This design was run with modified .lib files in place of the original ASAP7 PDK's. Gate delays, capacitances and power were changed (see the excerpt below), so these are not the results of the original ASAP7. The PDK's .lef, .gds and wire RC files are unchanged.

==> config.mk <==
export PLATFORM = asap7
export DESIGN_NAME = apb_requester
export DESIGN_NICKNAME = d
export VERILOG_FILES = /design/src/rtl/apb_pkg.sv /design/src/rtl/apb_requester.sv
export SDC_FILE = /design/constraint.sdc
export NUM_CORES = 1
export LEC_CHECK = 0
export ABC_CLOCK_PERIOD_IN_PS = 259
export BC_NLDM_LIB_FILES = /design/modified/asap7sc7p5t_AO_RVT_FF_nldm_211120.lib /design/modified/asap7sc7p5t_INVBUF_RVT_FF_nldm_220122.lib /design/modified/asap7sc7p5t_OA_RVT_FF_nldm_211120.lib /design/modified/asap7sc7p5t_SIMPLE_RVT_FF_nldm_211120.lib /design/modified/asap7sc7p5t_SEQ_RVT_FF_nldm_220123.lib
export BUFFER_PORTS_ARGS = -buffer_cell BUFx2_ASAP7_75t_R
export CAP_MARGIN = 20
export CORE_UTILIZATION = 41
export CORNER = BC
export CTS_CLUSTER_DIAMETER = 30
export DETAILED_ROUTE_END_ITERATION = 7
export PLACE_DENSITY = 0.68
export SYNTH_ARGS = -nofsm -noshare
export SYNTH_HDL_FRONTEND = slang
export SYNTH_SLANG_ARGS = --single-unit
==> constraint.sdc <==
# times in ps, capacitances in fF
create_clock -name pclk -period 259 [get_ports pclk]
set_clock_uncertainty 10 [all_clocks]
set_input_delay 12.95 -clock pclk [delete_from_list [all_inputs] [get_ports pclk]]
set_output_delay 12.95 -clock pclk [all_outputs]
set_load 1 [all_outputs]
==> src/rtl/apb_pkg.sv <==
// Shared APB types and defaults used by the APB requester and its benches.
package apb_pkg;

   localparam int APB_ADDR_W = 32;
   localparam int APB_DATA_W = 32;

   typedef enum logic [1:0] {
      IDLE   = 2'd0,
      SETUP  = 2'd1,
      ACCESS = 2'd2,
      RESP   = 2'd3
   } apb_req_state_e;

   typedef struct packed {
      logic [APB_DATA_W-1:0] rdata;
      logic                  err;
      logic                  timeout;
   } apb_rsp_t;

endpackage

==> src/rtl/apb_requester.sv <==
// APB requester: turns one valid/ready command into one APB SETUP/ACCESS
// transfer and returns its read data and error status on a valid/ready response.
module apb_requester
   import apb_pkg::*;
#(
   parameter int ADDR_W  = APB_ADDR_W,
   parameter int DATA_W  = APB_DATA_W,
   parameter int TIMEOUT = 16
) (
   input  logic              pclk,
   input  logic              presetn,
   input  logic              cmd_valid,
   output logic              cmd_ready,
   input  logic              cmd_write,
   input  logic [ADDR_W-1:0] cmd_addr,
   input  logic [DATA_W-1:0] cmd_wdata,
   output logic              rsp_valid,
   input  logic              rsp_ready,
   output logic [DATA_W-1:0] rsp_rdata,
   output logic              rsp_err,
   output logic              rsp_timeout,
   output logic [ADDR_W-1:0] paddr,
   output logic              pwrite,
   output logic [DATA_W-1:0] pwdata,
   output logic              pselx,
   output logic              penable,
   input  logic [DATA_W-1:0] prdata,
   input  logic              pready,
   input  logic              pslverr
);

   // A zero TIMEOUT still needs a legal one-bit counter.
   localparam int               CNT_W    = (TIMEOUT > 0) ? $clog2(TIMEOUT + 1) : 1;
   localparam logic [CNT_W-1:0] CNT_LAST = (TIMEOUT > 0) ? CNT_W'(TIMEOUT - 1) : '0;
   localparam logic [CNT_W-1:0] CNT_MAX  = '1;

   apb_req_state_e    state, state_d;
   logic [CNT_W-1:0]  wait_cnt, wait_cnt_d;
   logic [ADDR_W-1:0] paddr_d;
   logic              pwrite_d;
   logic [DATA_W-1:0] pwdata_d;
   logic              pselx_d;
   logic              penable_d;
   logic              rsp_valid_d;
   logic [DATA_W-1:0] rsp_rdata_d;
   logic              rsp_err_d;
   logic              rsp_timeout_d;

   assign cmd_ready = (state == IDLE) && presetn;

   always_comb begin
      // NOTE: every signal gets its hold value first, so no path through the
      // case statement can leave one unassigned and infer a latch.
      state_d       = state;
      wait_cnt_d    = wait_cnt;
      paddr_d       = paddr;
      pwrite_d      = pwrite;
      pwdata_d      = pwdata;
      pselx_d       = pselx;
      penable_d     = penable;
      rsp_valid_d   = rsp_valid;
      rsp_rdata_d   = rsp_rdata;
      rsp_err_d     = rsp_err;
      rsp_timeout_d = rsp_timeout;

      unique case (state)
         IDLE: begin
            if (cmd_valid) begin
               paddr_d   = cmd_addr;
               pwrite_d  = cmd_write;
               pwdata_d  = cmd_wdata;
               pselx_d   = 1'b1;
               penable_d = 1'b0;
               state_d   = SETUP;
            end
         end

         SETUP: begin
            penable_d  = 1'b1;
            wait_cnt_d = '0;
            state_d    = ACCESS;
         end

         ACCESS: begin
            if (pready) begin
               rsp_rdata_d   = pwrite ? '0 : prdata;
               rsp_err_d     = pslverr;
               rsp_timeout_d = 1'b0;
               rsp_valid_d   = 1'b1;
               pselx_d       = 1'b0;
               penable_d     = 1'b0;
               state_d       = RESP;
            end else if ((TIMEOUT != 0) && (wait_cnt == CNT_LAST)) begin
               rsp_rdata_d   = '0;
               rsp_err_d     = 1'b1;
               rsp_timeout_d = 1'b1;
               rsp_valid_d   = 1'b1;
               pselx_d       = 1'b0;
               penable_d     = 1'b0;
               state_d       = RESP;
            end else if (wait_cnt != CNT_MAX) begin
               wait_cnt_d = wait_cnt + CNT_W'(1);
            end
         end

         RESP: begin
            if (rsp_ready) begin
               rsp_valid_d = 1'b0;
               state_d     = IDLE;
            end
         end

         default: state_d = IDLE;
      endcase
   end

   always_ff @(posedge pclk or negedge presetn) begin
      if (!presetn) begin
         state       <= IDLE;
         wait_cnt    <= '0;
         paddr       <= '0;
         pwrite      <= 1'b0;
         pwdata      <= '0;
         pselx       <= 1'b0;
         penable     <= 1'b0;
         rsp_valid   <= 1'b0;
         rsp_rdata   <= '0;
         rsp_err     <= 1'b0;
         rsp_timeout <= 1'b0;
      end else begin
         // NOTE: non-blocking updates make every register see the values from
         // before this edge, regardless of statement order.
         state       <= state_d;
         wait_cnt    <= wait_cnt_d;
         paddr       <= paddr_d;
         pwrite      <= pwrite_d;
         pwdata      <= pwdata_d;
         pselx       <= pselx_d;
         penable     <= penable_d;
         rsp_valid   <= rsp_valid_d;
         rsp_rdata   <= rsp_rdata_d;
         rsp_err     <= rsp_err_d;
         rsp_timeout <= rsp_timeout_d;
      end
   end

endmodule

==> asap7_excerpts/config.mk <==
# Excerpt of asap7/config.mk
# The design's config.mk overrides what is set with ?=.
export DONT_USE_CELLS          = *x1p*_ASAP7* *xp*_ASAP7*
export DONT_USE_CELLS          += SDF* ICG*
export IO_PLACER_H             ?= M4
export IO_PLACER_V             ?= M5
export PLACE_DENSITY ?= 0.60
export MIN_ROUTING_LAYER       ?= M2
export MIN_CLK_ROUTING_LAYER   ?= M4
export MAX_ROUTING_LAYER       ?= M7
==> asap7_excerpts/tech.lef <==
# Excerpt of asap7/lef/asap7_tech_1x_201209.lef
LAYER M2
  TYPE ROUTING ;
  DIRECTION HORIZONTAL ;
  WIDTH 0.018 ;
  PITCH 0.045 0.036 ;
END M2
LAYER M3
  TYPE ROUTING ;
  DIRECTION VERTICAL ;
  PITCH 0.036 ;
  WIDTH 0.018 ;
END M3
LAYER M4
  TYPE ROUTING ;
  DIRECTION HORIZONTAL ;
  PITCH 0.048 ;
  WIDTH 0.024 ;
END M4
LAYER M5
  TYPE ROUTING ;
  DIRECTION VERTICAL ;
  PITCH 0.048 ;
  WIDTH 0.024 ;
END M5
LAYER M6
  TYPE ROUTING ;
  DIRECTION HORIZONTAL ;
  PITCH 0.064 ;
  WIDTH 0.032 ;
END M6
LAYER M7
  TYPE ROUTING ;
  DIRECTION VERTICAL ;
  PITCH 0.064 ;
  WIDTH 0.032 ;
  TYPE ROUTING ;
  DIRECTION VERTICAL ;
END M7
# Excerpt of asap7/lef/asap7sc7p5t_28_R_1x_220121a.lef
SITE asap7sc7p5t
  CLASS CORE ;
  SIZE 0.054 BY 0.270 ;
END asap7sc7p5t
==> asap7_excerpts/setRC.tcl <==
# Excerpt of asap7/setRC.tcl
# kohm/um and fF/um, for estimates until the routed wires are extracted.
set_layer_rc -layer M2 -resistance 4.62311E-02 -capacitance 1.84542E-01
set_layer_rc -layer M3 -resistance 3.63251E-02 -capacitance 1.53955E-01
set_layer_rc -layer M4 -resistance 2.03083E-02 -capacitance 1.89434E-01
set_layer_rc -layer M5 -resistance 1.93005E-02 -capacitance 1.71593E-01
set_layer_rc -layer M6 -resistance 1.18619E-02 -capacitance 1.76146E-01
set_layer_rc -layer M7 -resistance 1.25311E-02 -capacitance 1.47030E-01
set_wire_rc -signal -resistance 3.23151E-02 -capacitance 1.73323E-01
set_wire_rc -clock -resistance 5.13971E-02 -capacitance 1.44549E-01
==> asap7_excerpts/modified/cells.lib <==
/* modified .lib: these are not the original PDK's values */
/* Excerpt of the modified library that the flow read. It holds, for a selection of cell families,
   the type with the most instances after synthesis of the first run. It also covers part of the
   worst setup path after layout of the first run. Delay tables are given for some arcs of that
   path, cut to the rows and columns near its slews and loads. Of an arc's conditions, only those
   that set its delay on the path are kept. Further tables are examples, with their first few index
   points only. All files have the units and conditions of the first. Everything else is left out.
   */
/* /design/modified/asap7sc7p5t_AO_RVT_FF_nldm_211120.lib (modified) */
library (asap7sc7p5t_AO_RVT_FF_nldm_211120) {
  delay_model : table_lookup;
  capacitive_load_unit (1,ff);
  leakage_power_unit : "1pW";
  time_unit : "1ps";
  voltage_unit : "1V";
  nom_voltage : 0.77;
  lu_table_template (delay_template_7x7_x1) {
    variable_1 : input_net_transition;
    variable_2 : total_output_net_capacitance;
  }
  power_lut_template (power_template_7x7_x1) {
    variable_1 : input_transition_time;
    variable_2 : total_output_net_capacitance;
  }
  cell (AO21x1_ASAP7_75t_R) {
    area : 0.08748;
    leakage_power () {
      value : 100.879;
    }
    pin (Y) {
      direction : output;
      function : "(A1 * A2) + (B)";
      timing () {
        related_pin : "B";
        timing_sense : positive_unate;
        timing_type : combinational;
        when : "(!A1 * A2)";
        cell_rise (delay_template_7x7_x1) {
          index_1 ("5, 10, 20");
          index_2 ("0.72, 1.44, 2.88");
          values ( \
            "14.3768, 17.344, 22.7899", \
            "16.4462, 19.3744, 24.8374", \
            "19.3951, 22.3839, 27.9013" \
          );
        }
      }
      internal_power () {
        related_pin : "B";
        when : "(!A1 * !A2)";
        rise_power (power_template_7x7_x1) {
          index_1 ("5, 10");
          index_2 ("0.72, 1.44, 2.88");
          values ( \
            "0.0959135, 0.100426, 0.104339", \
            "0.0913081, 0.0950211, 0.0990713" \
          );
        }
      }
    }
    pin (A1) {
      direction : input;
      capacitance : 0.79981;
    }
    pin (A2) {
      direction : input;
      capacitance : 0.818083;
    }
    pin (B) {
      direction : input;
      capacitance : 0.818457;
    }
  }
}
/* /design/modified/asap7sc7p5t_INVBUF_RVT_FF_nldm_220122.lib (modified) */
library (asap7sc7p5t_INVBUF_RVT_FF_nldm_211120) {
  lu_table_template (delay_template_7x7_x1) {
    variable_1 : input_net_transition;
    variable_2 : total_output_net_capacitance;
  }
  cell (BUFx2_ASAP7_75t_R) {
    area : 0.0729;
    leakage_power () {
      value : 165.259;
    }
    pin (Y) {
      direction : output;
      function : "A";
      timing () {
        related_pin : "A";
        timing_sense : positive_unate;
        timing_type : combinational;
        cell_rise (delay_template_7x7_x1) {
          index_1 ("5, 10, 20, 40");
          index_2 ("1.44, 2.88, 5.76, 11.52, 23.04, 46.08");
          values ( \
            "21.0461, 24.8391, 31.5649, 44.2913, 69.3094, 119.153", \
            "23.575, 27.3583, 34.0882, 46.8123, 71.8235, 121.661", \
            "28.0566, 31.8163, 38.5292, 51.2515, 76.2803, 126.112", \
            "34.141, 38.0218, 44.7567, 57.6004, 82.6403, 132.464" \
          );
        }
      }
    }
    pin (A) {
      direction : input;
      capacitance : 0.703991;
    }
  }
  cell (BUFx3_ASAP7_75t_R) {
    area : 0.08748;
    pin (Y) {
      direction : output;
      function : "A";
      timing () {
        related_pin : "A";
        timing_sense : positive_unate;
        timing_type : combinational;
        cell_rise (delay_template_7x7_x1) {
          index_1 ("20, 40");
          index_2 ("1.44, 2.88, 5.76");
          values ( \
            "25.9538, 28.6918, 33.4468", \
            "31.8111, 34.6507, 39.4592" \
          );
        }
      }
    }
    pin (A) {
      direction : input;
      capacitance : 0.846086;
    }
  }
  cell (INVx1_ASAP7_75t_R) {
    area : 0.04374;
    leakage_power () {
      value : 43.3795;
    }
    pin (Y) {
      direction : output;
      function : "!A";
      timing () {
        related_pin : "A";
        timing_sense : negative_unate;
        timing_type : combinational;
        cell_rise (delay_template_7x7_x1) {
          index_1 ("5, 10, 20");
          index_2 ("0.72, 1.44, 2.88");
          values ( \
            "7.61913, 10.5162, 16.1891", \
            "9.78734, 12.9832, 18.6305", \
            "12.8558, 17.1008, 23.79" \
          );
        }
      }
    }
    pin (A) {
      direction : input;
      capacitance : 0.840971;
    }
  }
}
/* /design/modified/asap7sc7p5t_OA_RVT_FF_nldm_211120.lib (modified) */
library (asap7sc7p5t_OA_RVT_FF_nldm_211120) {
  lu_table_template (delay_template_7x7_x1) {
    variable_1 : input_net_transition;
    variable_2 : total_output_net_capacitance;
  }
  cell (OA211x2_ASAP7_75t_R) {
    area : 0.11664;
    leakage_power () {
      value : 193.371;
    }
    pin (Y) {
      direction : output;
      function : "(A1 * B * C) + (A2 * B * C)";
      timing () {
        related_pin : "A1";
        timing_sense : positive_unate;
        timing_type : combinational;
        cell_rise (delay_template_7x7_x1) {
          index_1 ("5, 10");
          index_2 ("1.44, 2.88");
          values ( \
            "17.4231, 20.0191", \
            "18.7008, 21.2108" \
          );
        }
      }
    }
    pin (A1) {
      direction : input;
      capacitance : 0.481638;
    }
    pin (A2) {
      direction : input;
      capacitance : 0.507673;
    }
    pin (B) {
      direction : input;
      capacitance : 0.388945;
    }
    pin (C) {
      direction : input;
      capacitance : 0.398062;
    }
  }
}
/* /design/modified/asap7sc7p5t_SIMPLE_RVT_FF_nldm_211120.lib (modified) */
library (asap7sc7p5t_SIMPLE_RVT_FF_nldm_250407) {
  lu_table_template (delay_template_7x7) {
    variable_1 : input_net_transition;
    variable_2 : total_output_net_capacitance;
  }
  power_lut_template (power_template_7x7) {
    variable_1 : input_transition_time;
    variable_2 : total_output_net_capacitance;
  }
  cell (AND2x2_ASAP7_75t_R) {
    area : 0.08748;
    cell_leakage_power : 124.29;
    leakage_power () {
      value : 124.29;
    }
    pin (Y) {
      direction : output;
      function : "(A * B)";
      timing () {
        related_pin : "B";
        timing_sense : positive_unate;
        timing_type : combinational;
        cell_rise (delay_template_7x7) {
          index_1 ("40, 80");
          index_2 ("1.44, 2.88, 5.76");
          values ( \
            "19.314, 21.5322, 25.3625", \
            "23.3047, 25.5636, 29.4226" \
          );
        }
      }
      internal_power () {
        related_pin : "B";
        rise_power (power_template_7x7) {
          index_1 ("5, 10");
          index_2 ("1.44, 2.88, 5.76");
          values ( \
            "0.461979, 0.477406, 0.492255", \
            "0.454994, 0.468478, 0.48483" \
          );
        }
      }
    }
    pin (A) {
      direction : input;
      capacitance : 0.492008;
    }
    pin (B) {
      direction : input;
      capacitance : 0.502;
    }
  }
  cell (AND3x1_ASAP7_75t_R) {
    area : 0.08748;
    pin (Y) {
      direction : output;
      function : "(A * B * C)";
      timing () {
        related_pin : "A";
        timing_sense : positive_unate;
        timing_type : combinational;
        cell_rise (delay_template_7x7) {
          index_1 ("20, 40");
          index_2 ("2.88, 5.76, 11.52");
          values ( \
            "23.4106, 30.3722, 43.663", \
            "26.5027, 33.6053, 46.9516" \
          );
        }
      }
    }
    pin (A) {
      direction : input;
      capacitance : 0.56839;
    }
    pin (B) {
      direction : input;
      capacitance : 0.532829;
    }
    pin (C) {
      direction : input;
      capacitance : 0.561513;
    }
  }
  cell (NAND3x1_ASAP7_75t_R) {
    area : 0.16038;
    cell_leakage_power : 206.318;
    leakage_power () {
      value : 206.318;
    }
    pin (Y) {
      direction : output;
      function : "(!A) + (!B) + (!C)";
      timing () {
        related_pin : "A";
        timing_sense : negative_unate;
        timing_type : combinational;
        cell_rise (delay_template_7x7) {
          index_1 ("5, 10");
          index_2 ("0.72, 1.44, 2.88");
          values ( \
            "6.98702, 9.10101, 13.0991", \
            "8.55441, 10.6176, 14.6189" \
          );
        }
      }
    }
    pin (A) {
      direction : input;
      capacitance : 1.50592;
    }
    pin (B) {
      direction : input;
      capacitance : 1.46488;
    }
    pin (C) {
      direction : input;
      capacitance : 1.41341;
    }
  }
  cell (NOR2x1_ASAP7_75t_R) {
    area : 0.08748;
    cell_leakage_power : 44.038;
    leakage_power () {
      value : 44.038;
    }
    pin (Y) {
      direction : output;
      function : "(!A * !B)";
      timing () {
        related_pin : "A";
        timing_sense : negative_unate;
        timing_type : combinational;
        cell_rise (delay_template_7x7) {
          index_1 ("5, 10");
          index_2 ("0.72, 1.44, 2.88");
          values ( \
            "9.12969, 11.6715, 16.6431", \
            "10.7696, 13.3926, 18.389" \
          );
        }
      }
    }
    pin (A) {
      direction : input;
      capacitance : 1.22017;
    }
    pin (B) {
      direction : input;
      capacitance : 1.23669;
    }
  }
  cell (OR3x1_ASAP7_75t_R) {
    area : 0.08748;
    cell_leakage_power : 139.061;
    leakage_power () {
      value : 139.061;
    }
    pin (Y) {
      direction : output;
      function : "(A) + (B) + (C)";
      timing () {
        related_pin : "A";
        timing_sense : positive_unate;
        timing_type : combinational;
        cell_rise (delay_template_7x7) {
          index_1 ("5, 10, 20");
          index_2 ("0.72, 1.44");
          values ( \
            "16.3763, 19.7884", \
            "18.6832, 22.0997", \
            "21.8343, 25.3" \
          );
        }
      }
    }
    pin (A) {
      direction : input;
      capacitance : 0.594862;
    }
    pin (B) {
      direction : input;
      capacitance : 0.558;
    }
    pin (C) {
      direction : input;
      capacitance : 0.588104;
    }
  }
  cell (TIEHIx1_ASAP7_75t_R) {
    area : 0.04374;
    cell_leakage_power : 1.06376;
    leakage_power () {
      value : 1.06376;
    }
    pin (H) {
      direction : output;
      function : "1";
    }
  }
}
/* /design/modified/asap7sc7p5t_SEQ_RVT_FF_nldm_220123.lib (modified) */
library (asap7sc7p5t_SEQ_RVT_FF_nldm_220123) {
  lu_table_template (delay_template_7x7) {
    variable_1 : input_net_transition;
    variable_2 : total_output_net_capacitance;
  }
  power_lut_template (passive_power_template_7x1) {
    variable_1 : input_transition_time;
  }
  cell (DFFASRHQNx1_ASAP7_75t_R) {
    area : 0.37908;
    leakage_power () {
      value : 348.928;
    }
    pin (QN) {
      direction : output;
      function : "IQN";
      timing () {
        related_pin : "CLK";
        timing_sense : non_unate;
        timing_type : rising_edge;
        cell_rise (delay_template_7x7) {
          index_1 ("20, 40, 80");
          index_2 ("2.88, 5.76");
          values ( \
            "44.4762, 52.9937", \
            "47.9331, 56.45", \
            "52.462, 60.9737" \
          );
        }
      }
    }
    pin (CLK) {
      direction : input;
      capacitance : 0.477994;
      internal_power () {
        when : "(!D * !RESETN * !SETN * !QN)";
        rise_power (passive_power_template_7x1) {
          index_1 ("5, 10, 20");
          values ( \
            "0.384675, 0.379109, 0.373718" \
          );
        }
      }
    }
    pin (D) {
      direction : input;
      capacitance : 0.592258;
    }
    pin (RESETN) {
      direction : input;
      capacitance : 0.762764;
    }
    pin (SETN) {
      direction : input;
      capacitance : 1.10624;
    }
    ff (IQN,IQNN) {
      clear : "!SETN";
      clocked_on : "CLK";
      next_state : "!D";
      preset : "!RESETN";
    }
  }
}
Results with the modified .lib:
# Use of the excerpt's cells after synthesis of the first run
synth_cell_usage:
  columns: ["lib_cell", "count", "area_um2"]
  rows:
  - ["INVx1", 110, 4.811]
  - ["DFFASRHQNx1", 109, 41.320]
  - ["AO21x1", 70, 6.124]
  - ["AND2x2", 65, 5.686]
  - ["BUFx2", 46, 3.353]
  - ["OA211x2", 37, 4.316]
  - ["OR3x1", 35, 3.062]
  - ["AND3x1", 3, 0.262]
  - ["NOR2x1", 2, 0.175]
  - ["NAND3x1", 1, 0.160]
  - ["BUFx3", 1, 0.087]
  - ["TIEHIx1", 1, 0.044]
  - ["types not in the excerpt (14)", 87, 9.856]
  - ["total", 567, 79.257]

# Slew, load and delay along the final worst setup path of the first run
# Loads are pin plus wire capacitance. Wire resistance can move a delay away from a plain table lookup.
layout_path_start:
  path_type: "flip-flop to flip-flop"
  launch_clock_arrival_ps: 86.4
layout_path_arcs:
  columns: ["lib_cell", "arc", "edges", "input_wire_delay_ps", "input_slew_ps", "fanout", "output_load_fF", "cell_delay_ps", "out_arrival_ps"]
  rows:
  - ["DFFASRHQNx1", "CLK->QN", "rise->rise", 0.0, 35.9, 3, 3.47, 48.8, 135.2]
  - ["BUFx3", "A->Y", "rise->rise", 0.1, 27.6, 5, 5.73, 35.4, 170.8]
  - ["AND3x1", "A->Y", "rise->rise", 0.7, 25.1, 3, 4.37, 27.6, 199.0]
  - ["BUFx2", "A->Y", "rise->rise", 0.5, 27.4, 17, 12.67, 55.3, 254.9]
  - ["AND2x2", "B->Y", "rise->rise", 1.5, 69.8, 1, 0.74, 21.2, 277.5]
  - ["BUFx2", "A->Y", "rise->rise", 0.0, 7.0, 1, 0.97, 20.8, 298.3]
  - ["AO21x1", "B->Y", "rise->rise", 0.1, 10.1, 1, 1.04, 17.7, 316.1]
layout_capture:
  t_arrival_ps: 316.3
  required_ps: 322.6
  path_slack_ps: 6.4

Results with the modified .lib:
==> results of run 1 <==
## flip-flops by register name (all words and copies together), names as in the netlist
signal	cells
rsp_valid	1
wait_cnt	5
paddr	32
pselx	1
state	2
pwdata	32
rsp_err	1
penable	1
rsp_rdata	32
rsp_timeout	1
pwrite	1
## cell type report
class,instances,area [um2]
Fill cell,963,65.7
Sequential cell,109,41.3
Timing Repair Buffer,521,39.2
Multi-Input combinational cell,299,29.6
Inverter,110,4.81
Tie cell,109,4.77
Tap cell,102,2.97
Clock buffer,14,1.82
Clock inverter,2,0.146
## power by group
group | total (mW) | switching, mW | internal, mW
combinational | 1.72 | 0.866 | 0.849
clock | 0.352 | 0.210 | 0.141
sequential | 1.32 | 0.121 | 1.20
total | 3.39 | 1.20 | 2.19
## critical path, stage by stage, from the launching register on
cell and delay [ps]:
DFFASRHQNx1 49, BUFx3 35, AND3x1 28, BUFx2 55, AND2x2 21, BUFx2 21
AO21x1 18
## repair_timing
item	in CTS	in global routing
cloned	0	1
setup endpoints to repair	2	14
hold buffers	197	84
resized for setup	3	1
hold endpoints to repair	212	53
setup buffers	4	3
## cells by family (layout without fill, tap and decap cells)
family                 Yosys count  after routing  share of synthesized area, %
other                            1            109                        0.0552
flip-flops                     109            109                          52.1
AND/OR/NAND/NOR                148            148                          17.8
AO/OA/AOI/OAI                  151            151                          19.4
buffers and inverters          158            647                          10.6
## per-layer routing
layer,vias up,global-route usage [%]
M1,2965,-
M2,4141,24.6
M3,551,21.8
M4,109,2.63
M5,0,3.52
M6,0,0
M7,-,0
## worst max-delay path by stage
stage | endpoint | from | cells past startpoint
3_3_place_gp | rsp_rdata[5]$_DFFE_PN0P_ | state[1]$_DFFE_PN0P_ | 4
4_1_cts | cmd_ready | state[0]$_DFFE_PN0P_ | 3
2_1_floorplan | rsp_timeout$_DFFE_PN0P_ | wait_cnt[2]$_DFFE_PN0P_ | 4
5_1_grt | pwdata[18]$_DFFE_PN0P_ | state[1]$_DFFE_PN0P_ | 6
3_5_place_dp | wait_cnt[3]$_DFFE_PN0P_ | state[1]$_DFFE_PN0P_ | 4
6_report | pwdata[28]$_DFFE_PN0P_ | state[1]$_DFFE_PN0P_ | 6
## cells in the final DEF, fill, tap and decap left out, types with 3 or more instances in the layout
| master | netlist | layout |
|---|---|---|
| BUFx2 | 46 | 485 |
| INVx1 | 110 | 110 |
| DFFASRHQNx1 | 109 | 109 |
| TIEHIx1 | 1 | 109 |
| AO21x1 | 70 | 70 |
| AND2x2 | 65 | 65 |
| OA211x2 | 37 | 37 |
| OA21x2 | 36 | 36 |
| OR3x1 | 35 | 35 |
| AND5x1 | 33 | 33 |
| BUFx3 | 1 | 23 |
| BUFx6f | 1 | 11 |
| BUFx4 | 0 | 9 |
| AND3x1 | 3 | 3 |
| OAI21x1 | 3 | 3 |
| BUFx4f | 0 | 3 |
## through the flow
| stage | cell area [um2] | utilization [%] |
|---|---|---|
| floorplan | 84.0 | - |
| global placement | 101 | 53.3 |
| detailed placement | 101 | 53.3 |
| CTS | 118 | 62.1 |
| global route | 125 | 65.5 |
| finish | 125 | 65.5 |
==> flow_summary.toml, run 1 <==
[synth]
ys_top_cells_by_area = "DFFASRHQNx1 52%, AO21x1 7.7%, AND2x2 7.2%, INVx1 6.1%, OA211x2 5.4%"
synth_top_cells_by_count = "110 x INVx1, 109 x DFFASRHQNx1, 70 x AO21x1"
syn-instance-count = 567
synth.top_cell.area_share_pct = 52.1
synth-seq-cells = 109
synth.avg_cell_area_um2 = 0.140
ys_seq_area_share_pct = 52.1
synth_area_um2 = 79.3
synth.largest_area_cell = "DFFASRHQNx1"
yosysUniqueCellTypes = 26
synth_ff_type = "DFFASRHQNx1"
async_flop_share_pct = 100
synth_most_common_cell = "INVx1"
yosysWarnings = 1

[flow_run]
cap_violations = 0

[die]
die-area_um2 = 253
start_util_pct = 41.6
ios = 206
row_count = 51
die_y_um = 15.9
fp.dieW_um = 15.9
core_area_um2 = 190

[clocking]
clock_sinks = 109
clkTransAtPathRegs_ps = 37
cts_buffers = 9
clockRootBuffer = "BUFx4"
clk_path_buf_depth = 2
clk-insertion-delay-late_ps = 87
cts_max_level = 3
cts_tree = "built"

[finish]
syn2layout_area_growth_pct = 57.3
diodes = 0
final_nets = 1262
stdcell_count = 1266
drive_gt1_share_pct = 58.6

[sta]
finalSetupTns_ps = 0
period_share_pct = 97.5
timing.slew.headroom_pct = 60.2
drv_slew = 0
fmaxAchievable_ghz = 3.96
fin_crit_ps = 253
worst_pin_slew_ps = 127
setup_viol = 0
hold_ws_ps = 5.79
finalHoldViolCount = 0
rsz0062_at_grt = "true"
fin_ws_ps = 6.37

[drt]
wl_m3_mm = 1.13
drt_first_pass_iters = 4
routed-via-count = 7766
wl_m2_um = 807
wl_per_cell_um = 1.85
wl_m4_um = 277
drt_iter0_drc = 121
wirelength_mm = 2.34
dr.max_layer_used = "M5"
drcViolationCount = 0
postRouteAntennaNets = 0
vias_per_cell = 6.13

[critical_path]
worst-r2r-cell-count = 6
cp-end-kind = "register"
path_class = "reg2reg"
crit_fanout = 17
cp-start-kind = "register"
cp.arrival_ps = 316
reg2reg_slack_ps = 6
required_ps = 323
rr_startpoint = "state[1]$_DFFE_PN0P_"
reg2reg_to = "pwdata[28]$_DFFE_PN0P_"

[global_route]
grt_pass1_vias = 7168
grt_usage_pct = 10.7
grt_start_max_net_pins = 48
grt_overflow = 0
grt_pass1_wl_mm = 3.48

[power_and_ir_drop]
finalPower_mw = 3.39
leakage_nw = 114
vdd_drop_max_uv = 6110
power_density_nw_per_um2 = 27200

[placed_design]
dp_hpwl_mm = 1.39
place_inst = 961
io_buffers = 205
gp_congestion = 0.539
dpl_worst_slack_ps = 13.4

[hold_path]
hp-start = "prdata[18]"
min_to = "rsp_rdata[18]$_DFFE_PN0P_"
worstHoldPathCells = 5
min_path_type = "in2reg"

[outcome]
status = "finished clean"
Power figures use the tool's default switching activity.
==> inputs of run 2 (changes only) <==
--- a/config.mk
+++ b/config.mk
@@ -18,2 +18,3 @@
 export SYNTH_HDL_FRONTEND = slang
 export SYNTH_SLANG_ARGS = --single-unit
+export TNS_END_PERCENT = 5
==> constraint.sdc (replaced) <==
# times in ps, capacitances in fF
create_clock -name pclk -period 259 [get_ports pclk]
set_clock_uncertainty 10 [all_clocks]
set_input_delay 51.8 -clock pclk [delete_from_list [all_inputs] [get_ports pclk]]
set_output_delay 51.8 -clock pclk [all_outputs]
set_load 1 [all_outputs]
Results with the modified .lib:
==> run 2 against run 1 <==
Against the previous run:
- core utilization down 7.4 points
- flip-flop and latch count unchanged
- clock power down 2%
- final cell count down 15%
- combinational power down 8%
- routed wire length down 13%
- critical path depth down 1
- sequential share of layout area up 4.2 points
- total power down 3.9%
- critical path type unchanged
==> flow_summary.toml, run 2 (synthesis results as in run 1) <==
[finish]
final_nets = 1072
layout_commonest_cell = "BUFx2"
diodes = 0
layout_common_cells = "300 x BUFx2, 109 x INVx1, 109 x DFFASRHQNx1, 109 x TIEHIx1, 70 x AO21x1"
stdcell_count = 1076
syn2layout_area_growth_pct = 39.6
reg_top3 = "paddr x32, pwdata x32, rsp_rdata x32"
final_util_pct = 58.1
drive_gt1_share_pct = 50.6

[drt]
wirelength_mm = 2.04
wl_per_cell_um = 1.89
drcViolationCount = 0
drt_iter0_drc = 123
drt_first_pass_iters = 4
routed-via-count = 6927
vias_per_cell = 6.44
postRouteAntennaNets = 0

[placed_design]
dpl_worst_slack_ps = 14.9
dp_hpwl_mm = 1.37
gp_congestion = 0.546
place_inst = 958
io_buffers = 205

[critical_path]
crit_chain = "BUFx3 > INVx2 > BUFx6f > OR5x1 > OA211x2"
crit_path_max_incr_delay_ps = 56
path_class = "reg2reg"
cp.arrival_ps = 326
crit_family = "buffers and inverters"
required_ps = 334
cp-end-kind = "register"
cp-start-kind = "register"
crit_buf_inv = 3
crit_fanout = 30
critical_path.slowest_cell = "OR5x1"

[sta]
fin_ws_ps = 7.91
period_share_pct = 96.9
worst_pin_slew_ps = 129
setup_viol = 0
drv_slew = 0
fmaxAchievable_ghz = 3.98
timing.slew.headroom_pct = 59.5
fin_crit_ps = 251
hold_ws_ps = 1.91
finalHoldViolCount = 0
rsz0062_at_grt = "false"

[clocking]
clkTransAtPathRegs_ps = 36
clk_path_buf_depth = 2
cts_max_level = 3
clock_sinks = 109
cts_tree = "built"
cts_buffers = 9
clk-insertion-delay-late_ps = 87
clockRootBuffer = "BUFx4"

[die]
die_y_um = 15.9
fp.dieW_um = 15.9
core_area_um2 = 190
ios = 206
row_count = 51
start_util_pct = 41.6
die-area_um2 = 253

[global_route]
grtUsagem4_pct = 2.98
grt_overflow = 0
grt_usage_pct = 9.68
grt_util_m3_pct = 18.5
grt_pass1_vias = 6339
grt_start_max_net_pins = 59
grt_pass1_wl_mm = 3.15
m2_usage_pct = 23.0
grt_busiest_layer = "M2"

[flow_run]
cap_violations = 0

[power_and_ir_drop]
vdd_drop_max_uv = 6560
finalPower_mw = 3.26
leakage_nw = 94.5
power_density_nw_per_um2 = 29400

[hold_path]
min_path_type = "in2async"

[outcome]
status = "finished clean"
## run 2: worst paths after layout
check / startpoint / end / slack (ps) / cells after the start
min reg2reg: rsp_timeout$_DFFE_PN0P_ / rsp_timeout$_DFFE_PN0P_ / 33 / 1
min: presetn / pwdata[7]$_DFFE_PN0P_ / 2 / 2
max reg2reg: state[0]$_DFFE_PN0P_ / wait_cnt[1]$_DFFE_PN0P_ / 8 / 5
max in group asynchronous: presetn / paddr[13]$_DFFE_PN0P_ / 193 / 2
max: state[0]$_DFFE_PN0P_ / wait_cnt[1]$_DFFE_PN0P_ / 8 / 5
min in group pclk: prdata[2] / rsp_rdata[2]$_DFFE_PN0P_ / 6 / 3
## run 2: where the power goes
part | switching, mW | total, mW | internal [mW]
sequential | 0.120 | 1.32 | 1.20
clock | 0.208 | 0.346 | 0.138
combinational | 0.815 | 1.59 | 0.774
## run 2: area by class of cell
class,instances,area [um2]
clock inverter,2,0.160
multi-input combinational,299,29.6
fill,1003,79.7
sequential,109,41.3
tap,102,2.97
tie,109,4.77
inverter,110,4.83
clock buffer,14,1.78
timing repair buffer,331,25.2
## run 2: metrics by stage
stage,setup TNS [ps],area (um2)
after floorplan,0,84.0
after global placement,0,101
after detailed placement,0,101
after CTS,-10.3,109
after global routing,0,111
final,0,111
## run 2: metal layers
metal  share of wire, %  wire [um]  vias up
M1                    -          -     2584
M2                   37        751     3710
M3                   45        925      518
M4                   12        252      115
M5                  5.3        107        0
M6                    0          0        0
M7                    0          0        -
## run 2: repair_timing
action / CTS / global route
gates cloned: 1 / 0
endpoints found under the hold margin: 86 / 24
setup endpoints to repair: 1 / 1
setup buffers: 7 / 0
hold buffers: 71 / 24
resized for setup: 4 / 0
==> inputs of run 3 (changes only) <==
CELL_PAD_IN_SITES_DETAIL_PLACEMENT = 0   (was default)
CELL_PAD_IN_SITES_GLOBAL_PLACEMENT = 2   (was default)
CORE_MARGIN = 0.5   (was default)
CORE_UTILIZATION = 33   (was 41)
PLACE_DENSITY = default   (was 0.68)
PLACE_DENSITY_LB_ADDON = 0.1   (was default)
Results with the modified .lib:
==> run 3 against run 2 <==
Against the previous run:
- non-clock buffer count grew 32
- final cell count rose by 4.1%
- total power is 0.35% lower
- flip-flop and latch count unchanged
- worst setup slack lost 7.2 ps
- global-route usage is 0.60 points lower
- critical endpoint is now cmd_ready
==> flow_summary.toml, run 3 (synthesis results as in run 1) <==
[die]
fp.dieW_um = 16.5
ios = 206
die-area_um2 = 272
die_y_um = 16.5
start_util_pct = 33.3
row_count = 57
core_area_um2 = 238

[global_route]
grt_pass1_vias = 6410
grt_start_max_net_pins = 74
grt_pass1_wl_mm = 3.15
grt_usage_pct = 9.08
grt_overflow = 0

[critical_path]
crit_fanout = 2
rr_startpoint = "state[0]$_DFFE_PN0P_"
cp-end-kind = "output port"
worst-r2r-cell-count = 5
crit_path_max_incr_delay_ps = 46
crit_chain = "BUFx6f > AND3x1 > BUFx3"
path_class = "reg2out"
cp.arrival_ps = 196
reg2reg_slack_ps = 10
cp-start-kind = "register"
reg2reg_to = "state[0]$_DFFE_PN0P_"
critical_path.slowest_cell = "DFFASRHQNx1"
required_ps = 197

[drt]
wl_m3_um = 983
drt_first_pass_iters = 3
postRouteAntennaNets = 0
drt_iter0_drc = 130
wl_m2_um = 801
wirelength_mm = 2.05
routed-via-count = 6945
drcViolationCount = 0
wl_m4_um = 185
wl_per_cell_um = 1.83
vias_per_cell = 6.20

[power_and_ir_drop]
leakage_nw = 96.3
intPower_mw = 2.10
p_sw_mw = 1.15
power.share.switching_pct = 35.4
clockPowerShare_pct = 10.6
seq_power_share_pct = 40.6
power_density_nw_per_um2 = 28700
pwr-share-comb_pct = 48.8
vdd_drop_max_uv = 7140

[sta]
setup_viol = 0
finalHoldViolCount = 0
period_share_pct = 99.7
worst_pin_slew_ps = 156
timing.slew.headroom_pct = 51.1
drv_slew = 0
fin_crit_ps = 258
fin_ws_ps = 0.755
fmaxAchievable_ghz = 3.87
rsz0062_at_grt = "true"

[clocking]
clkTransAtPathRegs_ps = 38
clock_sinks = 109
cts_tree = "built"
cts_buffers = 9
clk_path_buf_depth = 2
clockRootBuffer = "BUFx4"
clk-insertion-delay-late_ps = 88
cts_max_level = 3

[hold_path]
hp-start = "cmd_wdata[18]"
min_to = "pwdata[18]$_DFFE_PN0P_"
worstHoldPathCells = 4
min_path_type = "in2reg"

[placed_design]
io_buffers = 205
dp_hpwl_mm = 1.39
dpl_cell_area_um2 = 101
dpl_worst_slack_ps = 24.7
gp_congestion = 0.541

[finish]
reg_top3 = "paddr x32, pwdata x32, rsp_rdata x32"
drive_gt1_share_pct = 52.1
final_area_um2 = 113
layout_commonest_cell = "BUFx2"
diodes = 0
layout_common_cells = "336 x BUFx2, 110 x INVx1, 109 x DFFASRHQNx1, 109 x TIEHIx1, 70 x AO21x1"
syn2layout_area_growth_pct = 42.7
final_nets = 1104

[flow_run]
cap_violations = 0

[outcome]
status = "finished clean"
## run 3: cell count changes in the layout (fill, tap and decap cells not counted)
cell,before,now
BUFx3,22,17
BUFx5,2,1
INVx2,1,0
BUFx2,300,336
BUFx4,9,10
INVx3,1,0
BUFx12,1,0
INVx1,109,110
BUFx6f,10,9
BUFx4f,0,2
INVx5,0,2
## run 3: power by group through the flow
stage | registers, mW | clock network, mW | logic (mW)
6_report | 1.32 | 0.342 | 1.58
3_3_place_gp | 1.35 | 0 | 1.51
4_1_cts | 1.33 | 0.353 | 1.58
2_1_floorplan | 1.34 | 0 | 1.09
5_1_grt | 1.33 | 0.371 | 1.67
3_5_place_dp | 1.35 | 0 | 1.53
## run 3: layout make-up
type                            instances  area, um2
Clock buffer                           13       1.55
Timing Repair Buffer                  363       27.4
Tie cell                              109       4.77
Fill cell                            1299        125
Clock inverter                          3      0.292
Inverter                              110       4.81
Tap cell                              114       3.32
Sequential cell                       109       41.3
Multi-Input combinational cell        299       29.6
## run 3: through the flow
stage,TNS (ps),total power [mW],hold WS [ps],cells,util (%)
6_report,0,3.24,6.26,1120,47.6
5_1_grt,-9.27,3.38,-0.343,1120,47.6
4_1_cts,-4.13,3.25,0.0637,1084,46.5
3_5_place_dp,0,2.88,32.7,969,42.6
3_3_place_gp,0,2.87,32.9,969,42.6
2_1_floorplan,0,2.43,26.9,675,-
## run 3: worst max-delay path by stage
stage | from | end | slack (ps)
2_1_floorplan | wait_cnt[2]$_DFFE_PN0P_ | rsp_timeout$_DFFE_PN0P_ | 11
3_3_place_gp | state[0]$_DFFE_PN0P_ | wait_cnt[1]$_DFFE_PN0P_ | 27
3_5_place_dp | wait_cnt[0]$_DFFE_PN0P_ | rsp_rdata[21]$_DFFE_PN0P_ | 25
4_1_cts | state[0]$_DFFE_PN0P_ | cmd_ready | -4
5_1_grt | state[0]$_DFFE_PN0P_ | cmd_ready | -9
6_report | state[0]$_DFFE_PN0P_ | cmd_ready | 0.8
## run 3: critical path: cells and delay by family (launching register included)
| kind | cells | cell delay, ps |
|---|---|---|
| AND/OR/NAND/NOR | 1 | 16 |
| buffers and inverters | 2 | 46 |
| flip-flops | 1 | 46 |
## run 3: repair_timing
| item | CTS | global route |
|---|---|---|
| setup buffers | 3 | 1 |
| endpoints found under the setup margin | 1 | 84 |
| pin swaps | 0 | 0 |
| resized for setup | 3 | 1 |
| hold buffers | 97 | 35 |
| endpoints found under the hold margin | 97 | 35 |
| gates cloned | 0 | 0 |
## run 3: routing by layer
metal / vias up / track usage (%) / share of wire (%)
M2: 3734 / 21.3 / 39
M4: 124 / 2.30 / 9.0
M6: 0 / 0 / 0
M5: 0 / 2.90 / 3.9
M1: 2648 / - / -
M7: - / 0 / 0
M3: 439 / 18.1 / 48
